### config.mk
export PLATFORM = ihp-sg13g2
export DESIGN_NAME = reg_ctrl_arbiter
export DESIGN_NICKNAME = d
export VERILOG_FILES = /design/src/rtl/reg_ctrl_arbiter.sv
export SDC_FILE = /design/constraint.sdc
export NUM_CORES = 1
export LEC_CHECK = 0
export BUFFER_PORTS_ARGS = -buffer_cell sg13g2_buf_4
export CAP_MARGIN = 20
export CORE_ASPECT_RATIO = 2
export CORE_UTILIZATION = 25
export CTS_BUF_LIST = sg13g2_buf_16
export CTS_CLUSTER_DIAMETER = 100
export DETAILED_ROUTE_END_ITERATION = 8
export PLACE_DENSITY = 0.53
export SLEW_MARGIN = 20
export SYNTH_ARGS = -nofsm -noshare
export SYNTH_HDL_FRONTEND = slang
export SYNTH_SLANG_ARGS = --single-unit
### constraint.sdc
create_clock -name clk -period 1.3 [get_ports clk]
set_input_delay 0.13 -clock clk [delete_from_list [all_inputs] [get_ports clk]]
set_output_delay 0.13 -clock clk [all_outputs]
set_load 0.1 [all_outputs]
### src/rtl/reg_ctrl_arbiter.sv
// reg_ctrl_arbiter
//   Round-robin arbiter that shares one reg_ctrl register-file port between
//   NUM_REQ requesters. Each requester issues single read/write commands and
//   receives a one-cycle completion pulse. The arbiter owns the downstream
//   sel/wr sequencing, including the ready-recovery cycle after every read.
//
// Ports
//   clk, rstn            clock, asynchronous active-low reset
//   req_valid/req_wr     per-requester command valid / write(1) read(0)
//   req_addr/req_wdata   packed per-requester address / write data
//   req_ready            one-hot command accept (combinational, IDLE only)
//   rsp_valid            one-hot completion pulse
//   rsp_rdata            read data with rsp_valid (0 for writes and when idle)
//   m_addr/m_sel/m_wr/m_wdata/m_rdata/m_ready   register-file port
//
// Timing (grant at cycle T)
//   write: WR at T+1, rsp_valid at T+2
//   read : RD_ISSUE at T+1 (accepted), RD_WAIT at T+2 (rdata valid),
//          rsp_valid at T+3
module reg_ctrl_arbiter #(
  parameter int NUM_REQ    = 4,
  parameter int ADDR_WIDTH = 8,
  parameter int DATA_WIDTH = 16
) (
  input  logic                             clk,
  input  logic                             rstn,
  input  logic [NUM_REQ-1:0]               req_valid,
  input  logic [NUM_REQ-1:0]               req_wr,
  input  logic [NUM_REQ*ADDR_WIDTH-1:0]    req_addr,
  input  logic [NUM_REQ*DATA_WIDTH-1:0]    req_wdata,
  output logic [NUM_REQ-1:0]               req_ready,
  output logic [NUM_REQ-1:0]               rsp_valid,
  output logic [DATA_WIDTH-1:0]            rsp_rdata,
  output logic [ADDR_WIDTH-1:0]            m_addr,
  output logic                             m_sel,
  output logic                             m_wr,
  output logic [DATA_WIDTH-1:0]            m_wdata,
  input  logic [DATA_WIDTH-1:0]            m_rdata,
  input  logic                             m_ready
);

  localparam int IDX_W = (NUM_REQ > 1) ? $clog2(NUM_REQ) : 1;

  typedef enum logic [1:0] {IDLE, WR, RD_ISSUE, RD_WAIT} state_t;

  state_t state, state_nxt;

  logic [NUM_REQ-1:0][ADDR_WIDTH-1:0] addr_arr;
  logic [NUM_REQ-1:0][DATA_WIDTH-1:0] wdata_arr;

  logic [IDX_W-1:0]   rr_ptr;
  logic [IDX_W-1:0]   owner;
  logic [IDX_W-1:0]   win_idx;
  logic [IDX_W-1:0]   next_ptr;
  logic [NUM_REQ-1:0] lo_mask;
  logic [NUM_REQ-1:0] hi_req;
  logic               grant;

  // Flat buses reinterpreted as per-requester packed arrays (same bit layout).
  assign addr_arr  = req_addr;
  assign wdata_arr = req_wdata;

  // Requesters at or above rr_ptr form the preferred group; the rest are the
  // wrap-around group searched only when the preferred group is empty.
  assign lo_mask = (NUM_REQ'(1) << rr_ptr) - NUM_REQ'(1);
  assign hi_req  = req_valid & ~lo_mask;

  // Lowest set bit of the preferred group, else lowest set bit overall.
  always_comb begin
    win_idx = '0;
    for (int i = NUM_REQ - 1; i >= 0; i--) begin
      if (req_valid[i]) win_idx = IDX_W'(i);
    end
    if (|hi_req) begin
      for (int i = NUM_REQ - 1; i >= 0; i--) begin
        if (hi_req[i]) win_idx = IDX_W'(i);
      end
    end
  end

  assign next_ptr = (win_idx == IDX_W'(NUM_REQ - 1)) ? '0 : win_idx + IDX_W'(1);

  // Grants only when the register file is ready so the command issued next
  // cycle is not stalled from the start.
  assign grant     = (state == IDLE) && m_ready && (|req_valid);
  assign req_ready = grant ? (NUM_REQ'(1) << win_idx) : '0;

  // m_sel stays high through RD_WAIT: the register file restores ready on
  // sel while ready is low, and dropping sel right after IDLE prevents a
  // second read being accepted.
  assign m_sel = (state != IDLE);
  assign m_wr  = (state == WR);

  always_comb begin
    state_nxt = state;
    case (state)
      IDLE:     if (grant) state_nxt = req_wr[win_idx] ? WR : RD_ISSUE;
      WR:       if (m_ready) state_nxt = IDLE;
      RD_ISSUE: if (m_ready) state_nxt = RD_WAIT;
      RD_WAIT:  state_nxt = IDLE;
      default:  state_nxt = IDLE;
    endcase
  end

  always_ff @(posedge clk or negedge rstn) begin
    if (!rstn) begin
      state     <= IDLE;
      rr_ptr    <= '0;
      owner     <= '0;
      m_addr    <= '0;
      m_wdata   <= '0;
      rsp_valid <= '0;
      rsp_rdata <= '0;
    end else begin
      state     <= state_nxt;
      rsp_valid <= '0;
      rsp_rdata <= '0;
      if (grant) begin
        owner   <= win_idx;
        rr_ptr  <= next_ptr;
        m_addr  <= addr_arr[win_idx];
        m_wdata <= wdata_arr[win_idx];
      end
      if (state == WR && m_ready) begin
        rsp_valid <= NUM_REQ'(1) << owner;
      end
      if (state == RD_WAIT) begin
        rsp_valid <= NUM_REQ'(1) << owner;
        rsp_rdata <= m_rdata;
      end
    end
  end

endmodule

# --- Word level (Yosys, flattened, before mapping) ---
# Cells that the tools add are included.
classes:
  bitwise_logic: 2
  n_eq_ne: 7
  n_reduce_logical: 8
  order_cmp: 1
  n_shift: 3
  mux: 25
  addsub: 2
op_table:
  columns: ["cell", "n"]
  rows:
  - ["$bmux 16 s2", 1]
  - ["$mux 16", 2]
  - ["$mux 2", 14]
  - ["$bmux 8 s2", 1]
  - ["$mux 4", 3]
  - ["$shl 1x2->4 const A", 3]
  - ["$mux 8", 1]
  - ["$pmux 2 s4", 1]
  - ["$reduce_or 4->1", 2]
  - ["$eq 2x2->1 const B", 3]
  - ["$and 4x4->4", 1]
  - ["$ne 2x2->1 const B", 2]
  - ["$not 4->4", 1]
  - ["$sub 4x2->4 const B", 1]
  - ["$logic_and 1x1->1", 3]
  - ["$lt 2x3->1 const B", 1]
  - ["$reduce_and 3->1", 1]
  - ["$add 2x1->2 const B", 1]
  - ["$bmux 1 s2", 1]
  - ["$eq 2x1->1 const B", 1]
  - ["$logic_not 2->1", 1]
  - ["$ne 2x1->1 const B", 1]
  - ["$reduce_bool 2->1", 1]
  - ["$mux 1", 1]
totals:
  output_inout_bits: 50
  wordCells: 55
  in_bits: 123
  regBits: 50

# --- Logic depth before layout (Yosys ltp) ---
# Gate-level depths: netlist (run 1).
depth:
  ltp_word: 14
  mapped_depth: 10
  ltp_nobuf: 6

# --- Worst setup path before layout (run 1) ---
# OpenSTA, ideal clock, no wires.
synth_path:
  path_type: "register -> output"
  startpoint: "register state[0]"
  endpoint: "output port req_ready[3]"
  setup_slack_ps: -844
  path_stages_with_launch: 7
  n_path_buf: 3
  arrival_ps: 2014
  cell_sequence: "dfrbpq_1 or2_1 nand2b_1 buf_1 buf_1 buf_1 nor3_1"
synth_via:
  elab_chain_cells: 4
synth_lines:
  columns: ["item", "line_no", "source"]
  rows:
  - ["start, declared", "46", "state_t state, state_nxt;"]
  - ["start signal, assigned", "115", "state <= state_nxt;"]
  - ["$logic_not 2->1", "85", "assign grant = (state == IDLE) && m_ready && (|req_valid);"]
  - ["$logic_and 1x1->1 (2 in a row)", "85", null]
  - ["$mux 4", "86", "assign req_ready = grant ? (NUM_REQ'(1) << win_idx) : '0;"]
  - ["end, declared", "31", "output logic [NUM_REQ-1:0] req_ready,"]
# No other way between the ends.

# --- Worst setup path after layout (run 1) ---
layout_path:
  startpoint: "register rr_ptr[1]"
  endpoint: "output port req_ready[3]"
layout_via:
  elab_chain_cells: 11
layout_lines:
  columns: ["item", "line_no", "source"]
  rows:
  - ["start, declared", "51", "logic [IDX_W-1:0] rr_ptr;"]
  - ["start signal, assigned", "120", "rr_ptr <= next_ptr;"]
  - ["$shl 1x2->4 (*)", "65", "assign lo_mask = (NUM_REQ'(1) << rr_ptr) - NUM_REQ'(1);"]
  - ["$sub 4x2->4 (*)", "65", null]
  - ["$not 4->4 (*)", "66", "assign hi_req = req_valid & ~lo_mask;"]
  - ["$and 4x4->4 (*)", "66", null]
  - ["$mux 2 (4 in a row)", "76", "if (hi_req[i]) win_idx = IDX_W'(i);"]
  - ["$mux 2 (*)", "74", "if (|hi_req) begin"]
  - ["$shl 1x2->4 (*)", "86", null]
  - ["$mux 4 (*)", "86", null]
# Every way passes the cells marked *; elsewhere a longest branch is shown, timed or not.

==> impl_metrics.csv, run 1 <==
group,metric,value,unit
outcome,run_status,"complete, but fails checks",
outcome,failed_checks,"setup timing",
cts,cts_tree,"built",
sta,setup_viol,2,
placed_design,hpwl,13.84,mm
floorplanning,dieArea,30230,µm²
placed_design,placed_cells,466,
floorplanning,fp.dieH,229.0,µm
sta,rsz0062_at_grt,"true",
setup_path,critPathArrivalTime,1170,ps
run,drv_cap,0,
cts,clockBufferDepth,2,
sta,maxClockFrequency,0.7687,GHz
routing,drt_iter0_markers,205,
cts,insertion_delay,160,ps
logic_synthesis,syn-cell-area,4705,µm²
power_and_ir_drop,ir_worst_vdd,8.082,mV
sta,setup_tns,-1.579,ps
logic_synthesis,synth_top_flop_cell,"dfrbpq_1",
setup_path,path_common_cell,"buf_8",
routing,ant_nets,0,
power_and_ir_drop,p_leak,703.4,nW
logic_synthesis,synth_top_area_share,52.08,%
layout,antennaDiodeCount,0,
cts,cts_sinks,50,
logic_synthesis,syn_inst,269,
routing,vias,2664,
logic_synthesis,synth_common_cells,"dfrbpq_1 (50), a22oi_1 (47), a21oi_1 (30)",
layout,finalInstanceArea,8174,µm²
logic_synthesis,synthesis.nets,392,
sta,tightest_slew,232.9,ps
floorplanning,io_pins,173,
logic_synthesis,synth_most_common_cell,"dfrbpq_1",
sta,fanout_violations,0,
routing,avgViaCountPerCell,5.448,
grt,grt_pass1_vias,2846,
layout,fin_nets,607,
logic_synthesis,post_synth.cell_area_avg,17.49,µm²
cts,cts_max_level,3,
routing,drtPass1Iterations,4,
setup_path,path_class,"flop to primary output",
grt,grt_overflow_total,0,
logic_synthesis,synthDistinctLibCells,25,
logic_synthesis,synth-seq-cells,50,
setup_path,startpoint_type,"flop",
sta,period_needed,1301,ps
layout,finalNonFillerCells,489,
routing,avgRoutedWirePerCell,32.81,µm
setup_path,path_cells,"nor2b_2 -> a22oi_1 -> nand4_1 -> buf_2 -> buf_8 -> nor3_2 -> buf_8",
cts,clkTransAtPathRegs,20,ps
setup_path,endpoint_kind,"primary output",
setup_path,slowest_stage,"dfrbpq_2",
sta,final_max_slew_viol_count,0,
setup_path,critical_path.max_stage_delay,210,ps
placed_design,post_dp_cell_area,7475,µm²
sta,relSlewSlack,90.71,%
logic_synthesis,yosysSeqAreaShare,52.08,%
floorplanning,die_x,132,µm
layout,drive_gt1_share,44.99,%
setup_path,required,1170,ps
cts,hold_buffers,0,
setup_path,crit_path_max_fanout,7,
logic_synthesis,synth-warning-count,1,
grt,grt_usage,7.293,%
routing,wl,16.05,mm
floorplanning,taps,0,
min_path,hold_class,"input pin to flop",
floorplanning,coreArea,18230,µm²
logic_synthesis,synth.area.top_cells,"dfrbpq_1 (52%), a22oi_1 (11%), mux2_1 (9.3%)",
sta,setup_ws,-0.9336,ps
grt,grt_pass1_wl,23.05,mm
floorplanning,rows,50,
placed_design,portBuffers,172,
cts,root_buffer,"buf_16",
cts,numCtsBuffers,9,
floorplanning,initial_core_util,25.80,%
setup_path,worst-r2r-setup-slack,10,ps
grt,antenna_found_initial,0,
sta,min_period_over_period,100.1,%
logic_synthesis,yosys.area.top_type,"dfrbpq_1",
placed_design,routabilityCongestion,0.5809,
sta,finalHoldViolations,0,
sta,finalClockSkew,2.140,ps
grt,grt_start_max_net_pins,9,
routing,drc,0,
layout,syn_to_final_growth,73.74,%
power_and_ir_drop,pwr_density_cell,1125,nW/µm²
worst max-delay path, delay by kind of cell, from the launching register on:
family                 cells  cell delay [ps]
AOI/OAI and AO/OA          1               80
buffers and inverters      3              370
DFF                        1              210
and+or+nand+nor            3              340
where the power goes:
part / switching [mW] / internal, mW / total (mW)
Sequential: 0.227 / 2.88 / 3.11
Combinational: 2.91 / 1.68 / 4.59
Clock: 0.480 / 1.02 / 1.50
cell usage in the layout (no fill, tap or decap), drive strengths merged, types with 3 or more instances in the layout:
cell    instances
mux2           24
inv            34
or2             3
nor2b           5
a22oi          47
dfrbpq         50
nor3            7
a21o            3
and2           21
a21oi          30
nand2b          3
nand2           7
buf           234
nor2            4
o21ai           8
final timing paths:
path / startpoint / end / cells after the start
hold reg to reg: m_addr[7] / m_addr[7] / 2
min in group asynchronous: rstn / rsp_valid[1] / 1
setup reg to reg: rr_ptr[1] / m_wdata[0] / 9
setup / recovery: rr_ptr[1] / req_ready[3] / 7
max in group asynchronous: rstn / m_wdata[7] / 3
hold / removal: m_rdata[1] / rsp_rdata[1] / 2
registers in the layout, summed over array words and instances (netlist names):
name       flops
m_addr         8
rr_ptr         2
rsp_rdata     16
rsp_valid      4
m_wdata       16
state          2
owner          2
routing by layer:
layer	routed length, µm	GRT usage [%]
Metal3	6304	9.866
Metal4	425	0.04705
Metal5	0	0
Metal2	9315	20.70
what timing repair did:
action | in CTS | in global routing
setup endpoints to repair | 21 | 29
cloned | 0 | 0
pin swaps | 4 | 20
setup buffers | 6 | 2
gates resized for setup | 10 | 17
cell type report:
type                       count  area [µm²]
timing repair buffer         225        3186
multi-input combinational    171        1938
sequential                    50        2457
clock inverter                 7       38.10
clock buffer                   9       408.2
inverter                      27       147.0
fill                        1125       10060
cells by family (layout without fill, tap and decap cells):
| group | after synthesis | after routing | synth area share [%] |
|---|---|---|---|
| AO/OA/AOI/OAI | 90 | 90 | 19.60 |
| AND/OR/NAND/NOR | 56 | 56 | 10.73 |
| flip-flops | 50 | 50 | 52.08 |
| buffers and inverters | 48 | 268 | 7.523 |
| multiplexers | 25 | 25 | 10.07 |
metrics by stage:
step	hold WS [ps]	utilization [%]	setup slack, ps	total power, mW
detailed placement	280.7	41.00	-55.00	7.509
global route	93.53	44.83	-122.7	9.565
finish	113.4	44.83	-0.9336	9.198
CTS	93.37	43.97	5.925	9.112
global placement	281.2	41.00	-26.69	7.478
floorplan	216.5	-	-143.5	6.132
(Power assumes the default switching activity.)
==> run 2, diff against run 1 <==
==> constraint.sdc (replaced) <==
create_clock -name clk -period 1.3 [get_ports clk]
set_input_delay 0.13 -clock clk [delete_from_list [all_inputs] [get_ports clk]]
set_output_delay 0.13 -clock clk [all_outputs]
set_load 0.01 [all_outputs]
==> impl_metrics.csv, run 2 (synthesis gave the netlist of run 1 again) <==
group,metric,value,unit
sta,maxClockFrequency,0.7811,GHz
setup_path,crit_path_max_fanout,6,
sta,min_period_over_period,98.48,%
routing,top_layer,"Metal4",
routing,wl,15.94,mm
layout,top_regs,"m_wdata x16, rsp_rdata x16, m_addr x8",
layout,fin_nets,611,
sta,finalHoldViolations,0,
grt,antenna_found_initial,0,
sta,final_max_slew_viol_count,0,
sta,rsz0062_at_grt,"true",
routing,avgRoutedWirePerCell,32.39,µm
cts,numCtsBuffers,9,
routing,avgViaCountPerCell,5.598,
routing,drt_iter0_markers,131,
floorplanning,fp.dieH,229.0,µm
power_and_ir_drop,p_leak,707.2,nW
sta,setup_tns,0,ps
placed_design,portBuffers,172,
grt,grt_usage,7.320,%
layout,antennaDiodeCount,0,
placed_design,routabilityCongestion,0.5839,
setup_path,critPathArrivalTime,1150,ps
routing,vias,2754,
routing,drc,0,
routing,metal3_length,6.876,mm
min_path,hold_class,"input pin to flop",
cts,cts_tree,"built",
cts,cts_sinks,50,
layout,drive_gt1_share,44.92,%
routing,drtPass1Iterations,4,
grt,grt_start_max_net_pins,9,
cts,clockBufferDepth,2,
setup_path,startpoint_type,"flop",
routing,wl_metal4,525,µm
sta,hold_slack,112.8,ps
floorplanning,die_x,132,µm
layout,syn_to_final_growth,72.85,%
floorplanning,io_pins,173,
setup_path,endpoint_kind,"primary output",
floorplanning,coreArea,18230,µm²
cts,clkTransAtPathRegs,20,ps
grt,grt_overflow_total,0,
floorplanning,taps,0,
placed_design,pre_cts_ws,-49.43,ps
layout,final_cell_mix,"buf_4 (178), dfrbpq_1 (48), a22oi_1 (47)",
run,drv_cap,0,
sta,relSlewSlack,90.05,%
floorplanning,rows,50,
grt,grt_pass1_wl,23.01,mm
layout,post-route-util,44.60,%
cts,root_buffer,"buf_16",
sta,period_needed,1280,ps
floorplanning,dieArea,30230,µm²
power_and_ir_drop,ir_worst_vdd,6.182,mV
routing,wl_metal2,8.535,mm
grt,grt_pass1_vias,2938,
power_and_ir_drop,pwr_density_cell,916.8,nW/µm²
placed_design,hpwl,13.56,mm
floorplanning,initial_core_util,25.80,%
sta,setup_viol,0,
sta,setup_ws,19.71,ps
sta,tightest_slew,249.4,ps
routing,ant_nets,0,
layout,final_common_cell,"buf_4",
cts,cts_max_level,3,
setup_path,required,1170,ps
setup_path,path_class,"flop to primary output",
outcome,run_status,"finished clean",
sta,finalClockSkew,3.148,ps
cts,insertion_delay,160,ps
sta,fanout_violations,0,
-- run 2: cell count changes in the layout (fill, tap and decap cells not counted), moves of 2 or more --
| cell | delta |
|---|---|
| buf_1 | -3 |
| buf_16 | -2 |
| buf_2 | +4 |
| buf_4 | +6 |
| dfrbpq_1 | +2 |
| dfrbpq_2 | -2 |
-- run 2: path summary, 6_finish.rpt --
| kind | startpoint | to | slack (ps) | depth (start not counted) |
|---|---|---|---|---|
| setup reg to reg | rr_ptr[1] | m_wdata[10] | 30 | 9 |
| hold reg to reg | m_addr[7] | m_addr[7] | 290 | 2 |
| hold / removal | m_rdata[1] | rsp_rdata[1] | 110 | 2 |
| max in group asynchronous | rstn | rsp_rdata[11] | 680 | 3 |
| min in group asynchronous | rstn | m_wdata[1] | 180 | 1 |
| setup / recovery | rr_ptr[1] | req_ready[2] | 20 | 8 |
-- run 2: stage by stage --
stage | instance area [µm²] | power (mW) | std cells
final | 8132 | 7.455 | 492
after global routing | 8132 | 7.832 | 492
after CTS | 7945 | 7.325 | 484
after detailed placement | 7392 | 5.687 | 462
after global placement | 7392 | 5.647 | 462
after floorplan | 4705 | 4.318 | 269
-- run 2: power by group --
| group | total (mW) | internal, mW | switching (mW) |
|---|---|---|---|
| Clock | 1.49 | 1.02 | 0.473 |
| Combinational | 2.87 | 1.64 | 1.23 |
| Sequential | 3.09 | 2.87 | 0.217 |
| Total | 7.46 | 5.53 | 1.92 |
-- run 2: routing by layer --
| metal | vias to the layer above | GRT usage (%) |
|---|---|---|
| Metal5 | - | 0 |
| Metal4 | 0 | 0.1098 |
| Metal2 | 1237 | 19.35 |
| Metal3 | 73 | 10.92 |
| Metal1 | 1444 | - |
-- run 2: repair_timing --
action | CTS | global route
setup buffers | 7 | 10
setup endpoints to repair | 23 | 30
resized for setup | 11 | 24
hold buffers | 0 | 0
pin swaps | 4 | 29
-- run 2: critical path, cell delays in order, from the launching register on --
cell and delay [ps]:
dfrbpq_2 200, nor2b_2 100, a22oi_1 70, nand4_1 130, buf_4 120, nor2_2 80, buf_8 90, nor2b_2 90
buf_4 100
-- run 2: final cells by class --
cell class | count | area [µm²]
multi-input combinational | 171 | 1918
sequential | 50 | 2453
clock inverter | 6 | 32.66
fill | 1108 | 10100
inverter | 27 | 147.0
clock buffer | 9 | 408.2
timing repair buffer | 229 | 3173
==> run 3, diff against run 2 <==
- CTS_BUF_LIST: sg13g2_buf_16 -> default
==> impl_metrics.csv, run 3 (synthesis gave the netlist of run 1 again) <==
group,metric,value,unit
layout,final_cell_mix,"buf_4 (177), dfrbpq_1 (48), a22oi_1 (47)",
cts,insertion_delay,180,ps
power_and_ir_drop,clockPowerShare,13.5,%
layout,fin_nets,610,
sta,tightest_slew,253.2,ps
cts,root_buffer,"buf_8",
sta,final_max_slew_viol_count,0,
cts,cts_max_level,3,
layout,drive_gt1_share,44.81,%
setup_path,required,1170,ps
routing,drc,0,
power_and_ir_drop,pwr_density_cell,868.6,nW/µm²
outcome,failed_checks,"setup timing",
setup_path,path_cells,"nor2b_2 -> a22oi_1 -> nand4_1 -> buf_4 -> nor2_2 -> buf_8 -> nor2b_2 -> buf_4",
routing,wl,16.02,mm
grt,grt_pass1_wl,23.11,mm
outcome,run_status,"complete, but fails checks",
layout,post-route-util,43.55,%
sta,hold_slack,98.73,ps
routing,avgRoutedWirePerCell,32.62,µm
layout,finalNonFillerCells,491,
setup_path,rr_startpoint,"rr_ptr[1]",
routing,drt_iter0_markers,158,
placed_design,portBuffers,172,
floorplanning,taps,0,
cts,numCtsBuffers,9,
cts,hold_buffers,0,
floorplanning,fp.dieH,229.0,µm
cts,cts_sinks,50,
sta,maxClockFrequency,0.7691,GHz
setup_path,crit_path_max_fanout,6,
layout,finalInstanceArea,7942,µm²
placed_design,hpwl,13.56,mm
sta,setup_viol,1,
setup_path,critical_path.startpoint,"rr_ptr[1]",
power_and_ir_drop,ir_worst_vdd,10.16,mV
routing,avgViaCountPerCell,5.578,
sta,setup_tns,-0.2154,ps
placed_design,post_dp_cell_area,7392,µm²
grt,grt_usage,7.340,%
layout,antennaDiodeCount,0,
sta,setup_ws,-0.2154,ps
routing,metal3_length,6.879,mm
routing,drtPass1Iterations,4,
routing,vias,2739,
setup_path,critical_path.max_stage_delay,210,ps
layout,top_regs,"m_wdata x16, rsp_rdata x16, m_addr x8",
setup_path,slowest_stage,"dfrbpq_2",
power_and_ir_drop,p_int,5.039,mW
setup_path,cp-endpoint,"req_ready[2]",
floorplanning,io_pins,173,
sta,rsz0062_at_grt,"true",
routing,wl_metal4,338,µm
cts,cts_tree,"built",
min_path,hold_class,"input pin to flop",
sta,finalClockSkew,4.544,ps
floorplanning,initial_core_util,25.80,%
placed_design,pre_cts_ws,-49.43,ps
layout,syn_to_final_growth,68.80,%
floorplanning,dieArea,30230,µm²
floorplanning,coreArea,18230,µm²
sta,min_period_over_period,100.0,%
sta,fanout_violations,0,
setup_path,path_class,"flop to primary output",
placed_design,routabilityCongestion,0.5839,
setup_path,critPathArrivalTime,1170,ps
cts,clockBufferDepth,2,
grt,grt_overflow_total,0,
floorplanning,rows,50,
power_and_ir_drop,combPwrFrac,41.8,%
power_and_ir_drop,p_total,6.898,mW
sta,period_needed,1300,ps
floorplanning,die_x,132,µm
setup_path,regToRegEndpoint,"m_wdata[11]",
sta,relSlewSlack,89.90,%
grt,antenna_found_initial,0,
setup_path,endpoint_kind,"primary output",
power_and_ir_drop,seq_power_share,44.7,%
routing,wl_metal2,8.797,mm
layout,fillers,1119,
grt,grt_pass1_vias,2939,
power_and_ir_drop,p_leak,713.3,nW
run,drv_cap,0,
cts,clkTransAtPathRegs,30,ps
power_and_ir_drop,switchingPower,1.858,mW
setup_path,worst-r2r-setup-slack,30,ps
setup_path,worstRegToRegCells,8,
grt,grt_start_max_net_pins,9,
setup_path,startpoint_type,"flop",
sta,finalHoldViolations,0,
placed_design,placed_cells,462,
min_path,hp-start,"m_rdata[5]",
routing,ant_nets,0,
layout,final_common_cell,"buf_4",
power_and_ir_drop,switching_share,26.94,%
run 3: cell types whose count changed in the layout (fill, tap and decap cells not counted), sizes merged:
cell	delta
buf	-1
run 3: how the worst min path moves through the flow:
stage | to | slack (ps) | depth (start not counted)
final | rsp_rdata[5] | 100 | 2
after global routing | rsp_rdata[1] | 80 | 2
after CTS | rsp_rdata[1] | 90 | 2
after detailed placement | rsp_rdata[1] | 280 | 2
after global placement | m_addr[7] | 280 | 2
after floorplan | rsp_rdata[0] | 220 | 1
run 3: routing by layer:
layer | share of wire, % | track usage, % | up-vias
Metal1 | - | - | 1445
Metal2 | 55 | 19.60 | 1240
Metal3 | 43 | 10.80 | 54
Metal4 | 2.1 | 0.1098 | 0
Metal5 | 0 | 0 | -
run 3: final cells by class:
type,instances,area [µm²],area share (%)
Clock inverter,6,32.66,0.4112
Sequential cell,50,2453,30.89
Clock buffer,9,212.3,2.673
Inverter,27,147.0,1.851
Timing Repair Buffer,228,3172,39.94
Multi-Input combinational cell,171,1925,24.24
run 3: what timing repair did:
item | 4_1_cts | 5_1_grt
pin swaps | 5 | 23
setup buffers | 9 | 7
gates cloned | 0 | 0
gates resized for setup | 16 | 20
endpoints found under the setup margin | 24 | 31
run 3: power groups by stage:
stage | sequential (mW) | combinational, mW | clock [mW]
2_1_floorplan | 3.14 | 1.18 | 0
3_3_place_gp | 3.08 | 2.57 | 0
3_5_place_dp | 3.09 | 2.59 | 0
4_1_cts | 3.09 | 2.73 | 0.955
5_1_grt | 3.13 | 3.13 | 1.01
6_report | 3.09 | 2.88 | 0.928
run 3: critical path: cells and delay by family (launching register included):
kind | cells | cell delay (ps)
flops | 1 | 210
compound gates | 1 | 70
simple gates | 4 | 400
buf+inv | 3 | 310
